--- src/rtl/artyz7_input_debouncer_pkg.sv ---
// Shared definitions for the Arty Z7 input debouncer.
//   - dbnc_state_e : per-channel debounce FSM state encoding (2 bits)
//   - clog2        : constant function used to size the qualification counter
// Ports: none (package).
package artyz7_input_debouncer_pkg;

  typedef enum logic [1:0] {
    STABLE_LOW  = 2'd0,
    WAIT_HIGH   = 2'd1,
    STABLE_HIGH = 2'd2,
    WAIT_LOW    = 2'd3
  } dbnc_state_e;

  // Minimum 1 so a counter declared with this width is never zero-width.
  function automatic int clog2(input int value);
    int result;
    int v;
    result = 0;
    v = value - 1;
    for (int i = 0; i < 32; i++) begin
      if (v > 0) begin
        result = result + 1;
        v = v >> 1;
      end
    end
    if (result == 0) result = 1;
    return result;
  endfunction

endpackage

--- src/rtl/artyz7_debounce_channel.sv ---
// One debounce channel: SYNC_STAGES-deep synchroniser, debounce FSM with
// qualification counter, registered level and one-cycle rise/fall pulses.
// Ports:
//   clk_ext    in   sole clock
//   rst_ext_n  in   asynchronous active-low reset
//   din        in   raw asynchronous input
//   level      out  debounced level (registered)
//   rise       out  one-cycle pulse on accepted 0->1
//   fall       out  one-cycle pulse on accepted 1->0
module artyz7_debounce_channel
  import artyz7_input_debouncer_pkg::*;
#(
  parameter int SYNC_STAGES     = 2,
  parameter int DEBOUNCE_CYCLES = 1000
) (
  input  logic clk_ext,
  input  logic rst_ext_n,
  input  logic din,
  output logic level,
  output logic rise,
  output logic fall
);

  localparam int CNT_W = clog2(DEBOUNCE_CYCLES + 1);
  localparam logic [CNT_W-1:0] CNT_MAX = CNT_W'(DEBOUNCE_CYCLES);
  localparam logic [CNT_W-1:0] CNT_ONE = CNT_W'(1);

  logic [SYNC_STAGES-1:0] sync_q;
  logic                   s;

  dbnc_state_e      state_q, state_d;
  logic [CNT_W-1:0] cnt_q, cnt_d;
  logic             level_q, level_d;
  logic             rise_q, rise_d;
  logic             fall_q, fall_d;

  always_ff @(posedge clk_ext or negedge rst_ext_n) begin
    if (!rst_ext_n) begin
      sync_q <= '0;
    end else begin
      sync_q <= {sync_q[SYNC_STAGES-2:0], din};
    end
  end

  assign s = sync_q[SYNC_STAGES-1];

  always_ff @(posedge clk_ext or negedge rst_ext_n) begin
    if (!rst_ext_n) begin
      state_q <= STABLE_LOW;
      cnt_q   <= '0;
      level_q <= 1'b0;
      rise_q  <= 1'b0;
      fall_q  <= 1'b0;
    end else begin
      state_q <= state_d;
      cnt_q   <= cnt_d;
      level_q <= level_d;
      rise_q  <= rise_d;
      fall_q  <= fall_d;
    end
  end

  // The counter already holds 1 on entry to WAIT_*, so acceptance happens
  // after DEBOUNCE_CYCLES+1 consecutive samples of the new value. A sample
  // equal to the current level drops straight back with no partial credit.
  always_comb begin
    state_d = state_q;
    cnt_d   = cnt_q;
    level_d = level_q;
    rise_d  = 1'b0;
    fall_d  = 1'b0;
    case (state_q)
      STABLE_LOW: begin
        if (s) begin
          state_d = WAIT_HIGH;
          cnt_d   = CNT_ONE;
        end
      end
      WAIT_HIGH: begin
        if (!s) begin
          state_d = STABLE_LOW;
          cnt_d   = '0;
        end else if (cnt_q == CNT_MAX) begin
          state_d = STABLE_HIGH;
          level_d = 1'b1;
          rise_d  = 1'b1;
          cnt_d   = '0;
        end else begin
          cnt_d = cnt_q + CNT_ONE;
        end
      end
      STABLE_HIGH: begin
        if (!s) begin
          state_d = WAIT_LOW;
          cnt_d   = CNT_ONE;
        end
      end
      WAIT_LOW: begin
        if (s) begin
          state_d = STABLE_HIGH;
          cnt_d   = '0;
        end else if (cnt_q == CNT_MAX) begin
          state_d = STABLE_LOW;
          level_d = 1'b0;
          fall_d  = 1'b1;
          cnt_d   = '0;
        end else begin
          cnt_d = cnt_q + CNT_ONE;
        end
      end
      default: begin
        state_d = STABLE_LOW;
        cnt_d   = '0;
        level_d = 1'b0;
      end
    endcase
  end

  assign level = level_q;
  assign rise  = rise_q;
  assign fall  = fall_q;

endmodule

--- src/rtl/artyz7_input_debouncer.sv ---
// Arty Z7 input debouncer top: NUM_CHANNELS independent debounce channels.
// Optional feature macro: ARTYZ7_INPUT_DEBOUNCER_EDGE_COUNT_EN adds
// per-channel saturating rise counters with a synchronous clear.
// Ports:
//   clk_ext       in   sole clock
//   rst_ext_n     in   asynchronous active-low reset
//   led           in   [0:NUM_CHANNELS-1] raw inputs, bit i = channel i
//   dummy_output  out  bit i = debounced level of channel i, upper bits 0
//   rise_pulse    out  one-cycle pulse per channel on accepted 0->1
//   fall_pulse    out  one-cycle pulse per channel on accepted 1->0
//   clear_counts  in   (feature) synchronous clear, wins over increments
//   edge_count    out  (feature) channel i at [i*COUNT_WIDTH +: COUNT_WIDTH]
module artyz7_input_debouncer
  import artyz7_input_debouncer_pkg::*;
#(
  parameter int NUM_CHANNELS    = 4,
  parameter int OUTPUT_WIDTH    = 22,
  parameter int SYNC_STAGES     = 2,
  parameter int DEBOUNCE_CYCLES = 1000,
  parameter int COUNT_WIDTH     = 8
) (
  input  logic                    clk_ext,
  input  logic                    rst_ext_n,
  input  logic [0:NUM_CHANNELS-1] led,
  output logic [OUTPUT_WIDTH-1:0] dummy_output,
  output logic [NUM_CHANNELS-1:0] rise_pulse,
  output logic [NUM_CHANNELS-1:0] fall_pulse
`ifdef ARTYZ7_INPUT_DEBOUNCER_EDGE_COUNT_EN
  ,
  input  logic                                clear_counts,
  output logic [NUM_CHANNELS*COUNT_WIDTH-1:0] edge_count
`endif
);

  // Elaboration-time parameter legality.
  if (NUM_CHANNELS < 1 || NUM_CHANNELS > OUTPUT_WIDTH) begin : g_bad_channels
    $error("NUM_CHANNELS must be in 1..OUTPUT_WIDTH");
  end
  if (SYNC_STAGES < 2) begin : g_bad_sync
    $error("SYNC_STAGES must be >= 2");
  end
  if (DEBOUNCE_CYCLES < 1) begin : g_bad_debounce
    $error("DEBOUNCE_CYCLES must be >= 1");
  end
  if (COUNT_WIDTH < 1) begin : g_bad_count
    $error("COUNT_WIDTH must be >= 1");
  end

  logic [NUM_CHANNELS-1:0] level_vec;

  for (genvar i = 0; i < NUM_CHANNELS; i++) begin : g_ch
    artyz7_debounce_channel #(
      .SYNC_STAGES    (SYNC_STAGES),
      .DEBOUNCE_CYCLES(DEBOUNCE_CYCLES)
    ) u_ch (
      .clk_ext  (clk_ext),
      .rst_ext_n(rst_ext_n),
      .din      (led[i]),
      .level    (level_vec[i]),
      .rise     (rise_pulse[i]),
      .fall     (fall_pulse[i])
    );
  end

  always_comb begin
    dummy_output = '0;
    dummy_output[NUM_CHANNELS-1:0] = level_vec;
  end

`ifdef ARTYZ7_INPUT_DEBOUNCER_EDGE_COUNT_EN
  for (genvar i = 0; i < NUM_CHANNELS; i++) begin : g_cnt
    logic [COUNT_WIDTH-1:0] count_q;

    always_ff @(posedge clk_ext or negedge rst_ext_n) begin
      if (!rst_ext_n) begin
        count_q <= '0;
      end else if (clear_counts) begin
        count_q <= '0;
      end else if (rise_pulse[i] && (count_q != {COUNT_WIDTH{1'b1}})) begin
        count_q <= count_q + COUNT_WIDTH'(1);
      end
    end

    assign edge_count[i*COUNT_WIDTH +: COUNT_WIDTH] = count_q;
  end
`endif

endmodule
--- config.mk ---
export PLATFORM = ihp-sg13g2
export DESIGN_NAME = artyz7_input_debouncer
export DESIGN_NICKNAME = d
export VERILOG_FILES = /design/src/rtl/artyz7_input_debouncer_pkg.sv /design/src/rtl/artyz7_debounce_channel.sv /design/src/rtl/artyz7_input_debouncer.sv
export SDC_FILE = /design/constraint.sdc
export NUM_CORES = 1
export LEC_CHECK = 0
export ABC_AREA = 1
export BUFFER_PORTS_ARGS = -buffer_cell sg13g2_buf_2
export CORE_MARGIN = 20
export CORE_UTILIZATION = 40
export DETAILED_ROUTE_END_ITERATION = 12
export GPL_TIMING_DRIVEN = 0
export HOLD_SLACK_MARGIN = 0.05
export PLACE_DENSITY = 0.68
export SETUP_SLACK_MARGIN = 0.2
export SKIP_LAST_GASP = 1
export SLEW_MARGIN = 20
export SYNTH_ARGS = -nofsm -noshare
export SYNTH_HDL_FRONTEND = slang
export SYNTH_SLANG_ARGS = --single-unit
export TNS_END_PERCENT = 50
--- constraint.sdc ---
create_clock -name clk_ext -period 2.4 [get_ports clk_ext]
set_input_delay 0.12 -clock clk_ext [delete_from_list [all_inputs] [get_ports clk_ext]]
set_output_delay 0.12 -clock clk_ext [all_outputs]
set_load 0.05 [all_outputs]
---- After elaboration in Yosys (flattened, before gate mapping) ----
Cells that the tools add are included.
word-level totals
  register bits after elaboration ......... 68
operators by class
  $add $sub $neg .......................... 4
  equal/unequal tests ..................... 48
  mux-type cells .......................... 92
  reduce and logical (&&, ||, !) cells .... 20
operators by type and width
  cell                                                 count
  2-to-1 mux 10 bit                                    20
  case mux 10 bit (4 select lines)                     4
  2-to-1 mux 2 bit                                     24
  adder 10 x 1 -> 10 bit, second input constant        4
  equality test 10 bit, second input constant          4
  2-to-1 mux 1 bit                                     36
  != test 2 x 1 -> 1 bit, second input constant        16
  case mux 2 bit (4 select lines)                      4
  AND reduction 5 bit                                  4
  equality test 2 bit, second input constant           8
  != test 2 bit, second input constant                 8
  AND reduction 4 bit                                  4
  != test 3 x 1 -> 1 bit, second input constant        4
  != test 3 bit, second input constant                 4
  equality test 2 x 1 -> 1 bit, second input constant  4
  zero test 2 bit                                      4
  case mux 1 bit (2 select lines)                      4
  AND reduction 2 bit                                  4
  nonzero test 2 bit                                   4

---- Longest topological paths before layout ----
Gate-level depths: netlist (run 1).
  depth in word-level cells ............... 4
  depth in mapped cells ................... 10
  depth with buffers taken out ............ 10

---- Hierarchy ----
A second synthesis (run 1) with hierarchy kept.
second synthesis, totals
  cells, all modules ...................... 417
  area total of the unflattened synthesis .. 6270.6 um^2
modules (own cells, without submodules)
  module                                      instances  cells each  area each (um^2)  seq. area each (um^2)
  artyz7_debounce_channel (g_ch[0].u_ch ...)  2          100         1545.9            832.8
  artyz7_debounce_channel (g_ch[1].u_ch)      1          101         1525.9            832.8
  artyz7_debounce_channel (g_ch[3].u_ch)      1          97          1515.0            832.8
  artyz7_input_debouncer                      1          19          137.9             0.0

---- Least setup slack after synthesis (run 1) ----
OpenSTA, ideal clock, no wires.
  path kind ............................... flip-flop to flip-flop
  from .................................... reg g_ch[3].u_ch.cnt_q[0]
  to ...................................... reg g_ch[3].u_ch.cnt_q[9]
  arrival time ............................ 0.853 ns
  slack ................................... 1.428 ns
  stages on the path, launching flop included .. 9
  path buffers ............................ 0
  period minus slack after synthesis ...... 0.972 ns
  cell sequence ........................... dfrbpq_1 > nand2_2 > nor2b_2 > nand3_1 > nor3_2 > nand3_1 > nand2_1 > nand2_1 > nor2b_2
on the way
  longest elaborated chain between the ends .. 4
  elaborated cells between the ends (all ways) .. 6
  classes of those cells .................. add/sub (1); eq/ne (1); mux (4)
ends and longest elaborated chain
  element                                                                line                                                           source
  start, declared                                                        artyz7_debounce_channel.sv:32                                  logic [CNT_W-1:0] cnt_q, cnt_d;
  start signal, assigned                                                 artyz7_debounce_channel.sv:56                                  cnt_q <= cnt_d;
  adder 10 x 1 -> 10 bit / equality test 10 bit (equally long branches)  n/a
  2-to-1 mux 10 bit (*)                                                  artyz7_debounce_channel.sv:83, artyz7_debounce_channel.sv:102
  2-to-1 mux 10 bit (on tied branches)                                   artyz7_debounce_channel.sv:99, artyz7_debounce_channel.sv:80
  case mux 10 bit (4 select lines) (*)                                   artyz7_debounce_channel.sv:72                                  case (state_q)
Every way passes the cells marked *; elsewhere a longest branch is shown, timed or not.
A chain may end at the register's enable or synchronous reset.

---- Final worst setup path (run 1) ----
Ends and elaborated chain as after synthesis.

==> results of run 1 <==
[placed cells by master (no fill, tap or decap), types with 7 or more instances in the layout]
| cell | netlist | routed |
|---|---|---|
| nand2_1 | 42 | 42 |
| nand2_2 | 7 | 7 |
| nor3_1 | 24 | 24 |
| nor2_1 | 46 | 46 |
| dfrbpq_1 | 68 | 68 |
| nand4_1 | 7 | 7 |
| buf_8 | 0 | 16 |
| tielo | 1 | 18 |
| o21ai_1 | 19 | 19 |
| nand3_1 | 13 | 13 |
| buf_1 | 30 | 41 |
| inv_1 | 46 | 58 |
| buf_2 | 0 | 17 |
| nor2b_1 | 8 | 8 |
| a21oi_1 | 13 | 13 |
[metrics by stage]
stage	utilization (%)	cell area, um2	hold WS (ps)	std cells
after floorplan	-	5884	152.2	380
after global placement	43.11	6038	184.1	397
after detailed placement	43.68	6118	185.9	408
after CTS	47.42	6641	163.2	441
after global routing	47.42	6641	169.0	441
final	47.42	6641	152.7	441
[where the power goes]
group / total [mW] / internal (mW) / switching, mW
logic: 0.112 / 0.0308 / 0.0807
registers: 1.57 / 1.55 / 0.0125
clock network: 0.826 / 0.516 / 0.309
[Yosys cell counts, types with 3 or more instances]
| library cell | n | area [um2] |
|---|---|---|
| nand2_2 | 7 | 76.20 |
| buf_1 | 30 | 217.7 |
| and2_1 | 6 | 54.43 |
| nand4_1 | 7 | 76.20 |
| xor2_1 | 3 | 43.55 |
| nand3b_1 | 5 | 63.50 |
| nand3_1 | 13 | 117.9 |
| nor3_1 | 24 | 217.7 |
| and3_1 | 3 | 38.10 |
| nor2_1 | 46 | 333.8 |
| inv_1 | 46 | 250.4 |
| nor2_2 | 6 | 65.32 |
| nand2b_1 | 3 | 27.22 |
| o21ai_1 | 19 | 172.4 |
| nor2b_2 | 3 | 38.10 |
| a21oi_1 | 13 | 117.9 |
| dfrbpq_1 | 68 | 3331 |
| nor2b_1 | 8 | 72.58 |
| nand2_1 | 42 | 304.8 |
| nor3_2 | 3 | 48.99 |
[sequential cells by signal (all words and copies together) (netlist names)]
signal / count
g_ch.u_ch.sync_q: 8
g_ch.u_ch.cnt_q: 40
g_ch.u_ch.rise: 4
g_ch.u_ch.fall: 4
g_ch.u_ch.state_q: 8
g_ch.u_ch.level: 4
[critical path, delay by kind of cell, from the launching register on]
family / cells / cell delay [ps]
simple gates: 8 / 800
flops: 1 / 220
[cell families (layout without fill, tap and decap cells)]
group / count (synthesis) / count (layout) / share of synthesized area, %
simple gates: 177 / 177 / 27.02
buf+inv: 78 / 139 / 8.378
flops: 68 / 68 / 57.83
compound gates: 35 / 35 / 5.637
xor+xnor: 4 / 4 / 1.008
other cells: 1 / 18 / 0.1260
[routing by layer]
metal	routed length, um	vias up
Metal5	0	-
Metal4	59	0
Metal3	3389	15
Metal2	4509	999
Metal1	-	1322
[final cells by class]
class                           instances  area (um2)
Tie cell                               18       130.6
Timing Repair Buffer                   32       299.4
Buffer                                 30       217.7
Multi-Input combinational cell        216        1940
Clock buffer                           17       391.9
Sequential cell                        68        3331
Inverter                               48       264.9
Fill cell                             840        7365
Clock inverter                         12       65.32
[how the worst max path moves through the flow]
stage,start,cells past startpoint,endpoint
after global routing,g_ch[3].u_ch.cnt_q[0],8,g_ch[3].u_ch.cnt_q[9]
final,g_ch[3].u_ch.cnt_q[0],8,g_ch[3].u_ch.cnt_q[9]
after global placement,rst_ext_n,1,g_ch[0].u_ch.fall
after CTS,g_ch[3].u_ch.cnt_q[0],8,g_ch[3].u_ch.cnt_q[9]
after detailed placement,g_ch[1].u_ch.cnt_q[0],8,g_ch[1].u_ch.cnt_q[8]
after floorplan,g_ch[3].u_ch.cnt_q[0],8,g_ch[3].u_ch.cnt_q[9]
==> results.toml, run 1 <==
[timing]
max_freq_mhz = 869.3
relSlewSlack_pct = 89.42
drv_fanout = 1
tightest_slew_ps = 265.2
min_period_over_period_pct = 47.93
finalCriticalPeriod_ps = 1150
setup_viol = 0
grt_setup_unrepaired = "false"
worst_slack_ps = 1250
setup_tns_ps = 0
final_hold_viol_count = 0
finalMaxSlewViolations = 0
skew_ps = 6.295

[global_route]
grt_use_metal2_pct = 11.42
use_metal4_pct = 0
grt_max_degree = 17
track_usage_pct = 4.474
grt_pass1_wl_mm = 13.41
use_metal3_pct = 6.999
antenna_found_initial = 0
grt_pass1_vias = 2437
grt-ovfl-total = 0
top_usage_layer = "Metal2"

[routing]
drc = 0
num_vias = 2336
dr.pass1.iters = 4
first_iter_violations = 121
drtAntennaViolNets = 0
drt-total-wl_mm = 7.958
vias_per_cell = 5.297
post_drt_wl_per_cell_um = 18.05

[worst_setup_path]
rrSetupSlack_ps = 1250
crit_arrival_ps = 1360
r2r_cells = 8
max_stage_delay_ps = 220
worstReg2RegStart = "g_ch[3].u_ch.cnt_q[0]"
crit_type = "flip-flop to flip-flop"
cp-end-kind = "flip-flop"
cp-start-kind = "flip-flop"
crit_required_ps = 2610
cp_max_fo = 5
r2r_end = "g_ch[3].u_ch.cnt_q[9]"
crit_path_cell_trace = "nand2_2 > nor2b_2 > nand3_1 > nor3_2 > nand3_1 > nand2_1 > nand2_1 > nor2b_2"
worst_path_max_delay_cell = "dfrbpq_1"

[floorplan]
coreArea_um2 = 14010
io_pins = 36
fp-row-count = 31
dieWidth_um = 160.0
die_area_um2 = 25600
die_height_um = 160.0
taps = 0
start_util_pct = 41.13

[clocking]
clock_latency_ps = 330
clock_path_buffers = 2
clk_pin_slew_ps = 30
clock_sinks = 68
cts-resized-gates = 0
ctsHoldBuffers = 4
cts_setup_buffers = 0
cts_tree = "built"
cts_root_buf = "buf_4"
cts-buffers-inserted = 17
htree_levels = 4

[min_path]
min_path_type = "primary input to asynchronous set/reset pin"

[cells_and_area]
finish.net_count = 437
drive_gt1_share_pct = 12.70
syn_to_final_growth_pct = 15.28
insertedDiodeCount = 0

[synthesis]
syn_area_um2 = 5761
ys_warn_count = 1
ys_seq_area_share_pct = 57.83
ys_seq_elements = 68
ys.flop_type = "dfrbpq_1"
synthCells = 363
ys_types = 26
syn_area_per_cell_um2 = 15.87

[place]
gp_congestion = 0.4799
pre_cts_ws_ps = 1273
numPortBuffers = 17
hpwl_mm = 6.033

[power_and_ir_drop]
p_per_area_nw_per_um2 = 377.2
vdd_drop_max_mv = 4.238
p_leak_nw = 486.2
power_mw = 2.505

[run_status]
status = "complete, but fails checks"
violations = "fanout limit"

[flow_run]
drv_cap = 0
(Power assumes the default switching activity.)
==> run 2: changes to the inputs <==
==> constraint.sdc (replaced) <==
create_clock -name clk_ext -period 1.1 [get_ports clk_ext]
set_input_delay 0.055 -clock clk_ext [delete_from_list [all_inputs] [get_ports clk_ext]]
set_output_delay 0.055 -clock clk_ext [all_outputs]
set_load 0.05 [all_outputs]
==> results.toml, run 2 (synthesized netlist as in run 1, its figures left out) <==
[run_status]
status = "complete, but fails checks"
violations = "fanout limit"

[routing]
drt-total-wl_mm = 10.52
first_iter_violations = 168
drc = 0
wl_metal4_um = 486
post_drt_wl_per_cell_um = 19.89
drt-metal2-wl_mm = 6.097
wl_metal3_mm = 3.939
dr.pass1.iters = 4
vias_per_cell = 5.420
drtAntennaViolNets = 0
num_vias = 2867

[floorplan]
start_util_pct = 41.13
dieWidth_um = 160.0
die_height_um = 160.0
fp-row-count = 31
die_area_um2 = 25600
coreArea_um2 = 14010
io_pins = 36
taps = 0

[timing]
finalCriticalPeriod_ps = 1061
max_freq_mhz = 942.7
drv_fanout = 1
final_hold_viol_count = 0
setup_viol = 0
min_period_over_period_pct = 96.44
tightest_slew_ps = 249.5
grt_setup_unrepaired = "true"
finalMaxSlewViolations = 0
relSlewSlack_pct = 90.05
skew_ps = 4.908

[min_path]
min_path_type = "primary input to asynchronous set/reset pin"

[cells_and_area]
syn_to_final_growth_pct = 33.17
finish.net_count = 525
insertedDiodeCount = 0
final_cell_mix = "buf_1, dfrbpq_1, inv_1"
stdcell_area_um2 = 7671
drive_gt1_share_pct = 30.25
regMostFlops = "g_ch.u_ch.cnt_q"
largest_reg_flops = 40
stdcell_count = 529
reg.largest.list = "g_ch.u_ch.cnt_q (40), g_ch.u_ch.state_q (8), g_ch.u_ch.sync_q (8)"
final_common_cell = "buf_1"

[clocking]
clock_path_buffers = 2
cts_root_buf = "buf_4"
clock_sinks = 68
clk_pin_slew_ps = 30
cts_tree = "built"
cts-buffers-inserted = 17
clock_latency_ps = 340
htree_levels = 4

[place]
numPortBuffers = 17
gp_congestion = 0.4843
dp.cells = 409
hpwl_mm = 6.166
placedInstanceArea_um2 = 6134

[worst_setup_path]
crit_path_cell_trace = "nand2_2 > nor2_2 > nand3_1 > buf_1 > buf_2 > inv_2 > and3_1 > nor2_1 > nor3_1"
cp-end-kind = "flip-flop"
crit_arrival_ps = 1270
crit_type = "flip-flop to flip-flop"
worst_path_max_delay_cell = "dfrbpq_2"
crit_family = "simple AND/OR/NAND/NOR gates"
cp_max_fo = 2
r2r_cells = 9
crit_required_ps = 1310
r2r_end = "g_ch[0].u_ch.cnt_q[6]"
max_stage_delay_ps = 210
cp-start-kind = "flip-flop"
crit_buf_inv = 3
rrSetupSlack_ps = 40
worstReg2RegStart = "g_ch[0].u_ch.cnt_q[0]"

[power_and_ir_drop]
p_per_area_nw_per_um2 = 728.8
p_leak_nw = 444.1
vdd_drop_max_mv = 7.222
power_mw = 5.591

[global_route]
grt_pass1_wl_mm = 16.19
grt-ovfl-total = 0
track_usage_pct = 5.438
grt_pass1_vias = 2771
grt_max_degree = 17
antenna_found_initial = 0

[flow_run]
drv_cap = 0
run 2: metal layers:
| metal | global-route usage, % | vias to the layer above | part of all wire [%] |
|---|---|---|---|
| Metal1 | - | 1502 | - |
| Metal2 | 14.79 | 1270 | 58 |
| Metal3 | 7.715 | 95 | 37 |
| Metal4 | 0.1235 | 0 | 4.6 |
| Metal5 | 0 | - | 0 |
run 2: repair_timing:
item                       in CTS  in global routing
hold endpoints to repair        4                  0
pin swaps                      41                 33
resized for setup              60                 44
hold buffers                    4                  0
setup buffers                  68                 19
setup endpoints to repair      39                 56
run 2: final cells by class:
class                      instances  area [um2]
fill                             767        6334
sequential                        68        3368
multi-input combinational        216        2186
timing repair buffer             120        1011
clock buffer                      17       391.9
inverter                          48       301.2
buffer                            30       217.7
tie                               18       130.6
clock inverter                    12       65.32
run 2: metrics by stage:
stage | hold slack, ps | setup WS (ps) | util [%] | TNS, ps
final | 105.3 | 39.18 | 54.77 | 0
after global routing | 109.4 | -58.02 | 54.77 | -201.3
after CTS | 114.6 | 60.10 | 52.43 | 0
after detailed placement | 147.7 | -8.879 | 43.80 | -8.879
after global placement | 147.0 | -53.23 | 43.18 | -2076
after floorplan | 87.23 | 143.2 | - | 0
run 2: worst max path at each step:
stage / cells after the start / from / to / slack, ps
final: 9 / g_ch[0].u_ch.cnt_q[0] / g_ch[0].u_ch.cnt_q[6] / 40
after global routing: 8 / g_ch[3].u_ch.cnt_q[0] / g_ch[3].u_ch.cnt_q[9] / -60
after CTS: 8 / g_ch[3].u_ch.cnt_q[0] / g_ch[3].u_ch.cnt_q[9] / 60
after detailed placement: 8 / g_ch[3].u_ch.cnt_q[1] / g_ch[3].u_ch.cnt_q[9] / -9
after global placement: 1 / rst_ext_n / g_ch[1].u_ch.sync_q[1] / -50
after floorplan: 8 / g_ch[3].u_ch.cnt_q[0] / g_ch[3].u_ch.cnt_q[9] / 140
run 2: report_power, final:
part / internal, mW / switching [mW] / total (mW)
Combinational: 0.0994 / 0.211 / 0.311
Sequential: 3.40 / 0.0294 / 3.43
Clock: 1.13 / 0.719 / 1.85
Total: 4.63 / 0.960 / 5.59
run 2: worst reg2reg max path, stage delays in order, from the launching register on:
cell and delay (ps):
dfrbpq_2 210, nand2_2 70, nor2_2 70, nand3_1 140, buf_1 100, buf_2 80
inv_2 30, and3_1 120, nor2_1 40, nor3_1 70
==> run 3: changes to the inputs <==
--- a/config.mk
+++ b/config.mk
@@ -8,11 +8,12 @@
 export ABC_AREA = 1
 export BUFFER_PORTS_ARGS = -buffer_cell sg13g2_buf_2
 export CORE_MARGIN = 20
-export CORE_UTILIZATION = 40
+export CORE_UTILIZATION = 58
 export DETAILED_ROUTE_END_ITERATION = 12
 export GPL_TIMING_DRIVEN = 0
 export HOLD_SLACK_MARGIN = 0.05
-export PLACE_DENSITY = 0.68
+export MAX_ROUTING_LAYER = Metal4
+export PLACE_DENSITY = 0.91
 export SETUP_SLACK_MARGIN = 0.2
 export SKIP_LAST_GASP = 1
 export SLEW_MARGIN = 20
==> results.toml, run 3 (synthesized netlist as in run 1, its figures left out) <==
[cells_and_area]
fillerInstances = 260
utilization_pct = 85.14
drive_gt1_share_pct = 32.62
insertedDiodeCount = 0
reg.largest.list = "g_ch.u_ch.cnt_q (40), g_ch.u_ch.state_q (8), g_ch.u_ch.sync_q (8)"
finish.net_count = 554
regArea_um2 = 3377
final_cell_mix = "buf_1, dfrbpq_1, inv_1"
stdcell_area_um2 = 7994
multi_input_area_um2 = 2255
final_common_cell = "buf_1"
stdcell_count = 558
syn_to_final_growth_pct = 38.77
largest_reg_flops = 40
regMostFlops = "g_ch.u_ch.cnt_q"

[clocking]
cts_tree = "built"
cts_root_buf = "buf_4"
clk_pin_slew_ps = 30
clock_path_buffers = 2
clock_sinks = 68
clock_latency_ps = 340
cts-buffers-inserted = 17
htree_levels = 4

[run_status]
violations = "fanout limit, setup timing"
status = "complete, but fails checks"

[timing]
setup_viol = 18
grt_setup_unrepaired = "true"
drv_fanout = 1
finalCriticalPeriod_ps = 1153
tightest_slew_ps = 318.9
final_hold_viol_count = 0
worst_slack_ps = -53.20
skew_ps = 5.391
relSlewSlack_pct = 87.28
min_period_over_period_pct = 104.8
holdWs_ps = 177.5
max_freq_mhz = 867.1
finalMaxSlewViolations = 0

[routing]
num_vias = 3576
vias_per_cell = 6.409
post_drt_wl_per_cell_um = 29.73
dr.pass1.iters = 5
drt-total-wl_mm = 16.59
first_iter_violations = 479
drc = 0
drtAntennaViolNets = 0

[global_route]
grt_pass1_wl_mm = 19.10
grt_pass1_vias = 2991
grt-ovfl-total = 0
grt_max_degree = 17
antenna_found_initial = 0
track_usage_pct = 12.01

[floorplan]
taps = 0
dieWidth_um = 139.7
start_util_pct = 61.35
fp-row-count = 25
die_area_um2 = 19500
io_pins = 36
die_height_um = 139.7
coreArea_um2 = 9390

[min_path]
min_path_type = "primary input to flip-flop"
holdPathEnd = "g_ch[2].u_ch.sync_q[0]"
min_path_cells = 2
hp-start = "led[2]"

[worst_setup_path]
crit_required_ps = 1320
crit_type = "flip-flop to flip-flop"
r2r_end = "g_ch[2].u_ch.cnt_q[5]"
r2r_cells = 9
cp-start-kind = "flip-flop"
cp-end-kind = "flip-flop"
rrSetupSlack_ps = -50
cp_max_fo = 3
worstReg2RegStart = "g_ch[2].u_ch.cnt_q[0]"
crit_arrival_ps = 1370

[place]
placedInstanceArea_um2 = 6134
dp.cells = 409
hpwl_mm = 6.483
numPortBuffers = 17
gp_congestion = 0.6499

[power_and_ir_drop]
p_per_area_nw_per_um2 = 719.7
power_mw = 5.753
p_leak_nw = 161.7
vdd_drop_max_mv = 15.24

[flow_run]
drv_cap = 0
[run 3: cell types whose count changed in the layout (fill, tap and decap cells not counted), moves of 2 or more]
cell      delta
buf_1       +30
nand2_1      -7
nand2_2      +7
nor2_1       -6
nor2_2       +6
dfrbpq_1     -5
dfrbpq_2     +5
buf_2        -3
nor3_1       -3
nor3_2       +3
inv_1        -2
[run 3: area by class of cell]
type,count,share of cell area (%)
flip-flops and latches,68,42.24
multi-input cells,216,28.21
repair buffers,149,15.52
clock buffers,17,4.902
inverters,48,3.949
plain buffers,30,2.724
tie cells,18,1.634
clock inverters,12,0.8171
[run 3: timing repair]
action                     CTS  global route
hold endpoints to repair     5             0
setup endpoints to repair   38            59
hold buffers                 5             0
resized for setup           64            63
setup buffers               73            42
pin swaps                   36            37
[run 3: report_power, final]
group,internal [mW],total (mW),switching [mW]
logic,0.137,0.403,0.266
registers,3.40,3.44,0.0344
clock network,1.13,1.91,0.782
[run 3: worst max-delay path, cell delays in order (launching register included)]
cell and delay [ps]:
dfrbpq_2 210, nand2_2 100, nor2_2 100, nand3_1 150, nor2_2 120, buf_1 100
buf_1 60, and2_1 90, buf_1 70, nor3_1 40
[run 3: metrics by stage]
stage               setup TNS, ps  setup slack, ps
detailed placement         -117.5           -41.18
global placement           -84.09           -6.839
floorplan                       0            143.2
global route                -1939           -103.7
CTS                             0            57.32
finish                     -589.5           -53.20
[run 3: worst max-delay path by stage]
stage	start	endpoint	slack (ps)	depth (start not counted)
after detailed placement	g_ch[0].u_ch.cnt_q[1]	g_ch[0].u_ch.cnt_q[9]	-40	7
after CTS	g_ch[0].u_ch.cnt_q[0]	g_ch[0].u_ch.cnt_q[9]	60	7
after global placement	rst_ext_n	g_ch[0].u_ch.cnt_q[4]	-7	1
final	g_ch[2].u_ch.cnt_q[0]	g_ch[2].u_ch.cnt_q[5]	-50	9
after floorplan	g_ch[3].u_ch.cnt_q[0]	g_ch[3].u_ch.cnt_q[9]	140	8
after global routing	g_ch[2].u_ch.state_q[1]	g_ch[2].u_ch.state_q[0]	-100	9
[run 3: layer usage]
| metal | vias up | share of wire, % | global-route usage (%) | wire, um |
|---|---|---|---|---|
| Metal2 | 1703 | 52 | 24.33 | 8601 |
| Metal4 | 0 | 13 | 0.9111 | 2183 |
| Metal3 | 318 | 35 | 11.09 | 5804 |
| Metal5 | - | 0 | - | 0 |
| Metal1 | 1555 | - | - | - |
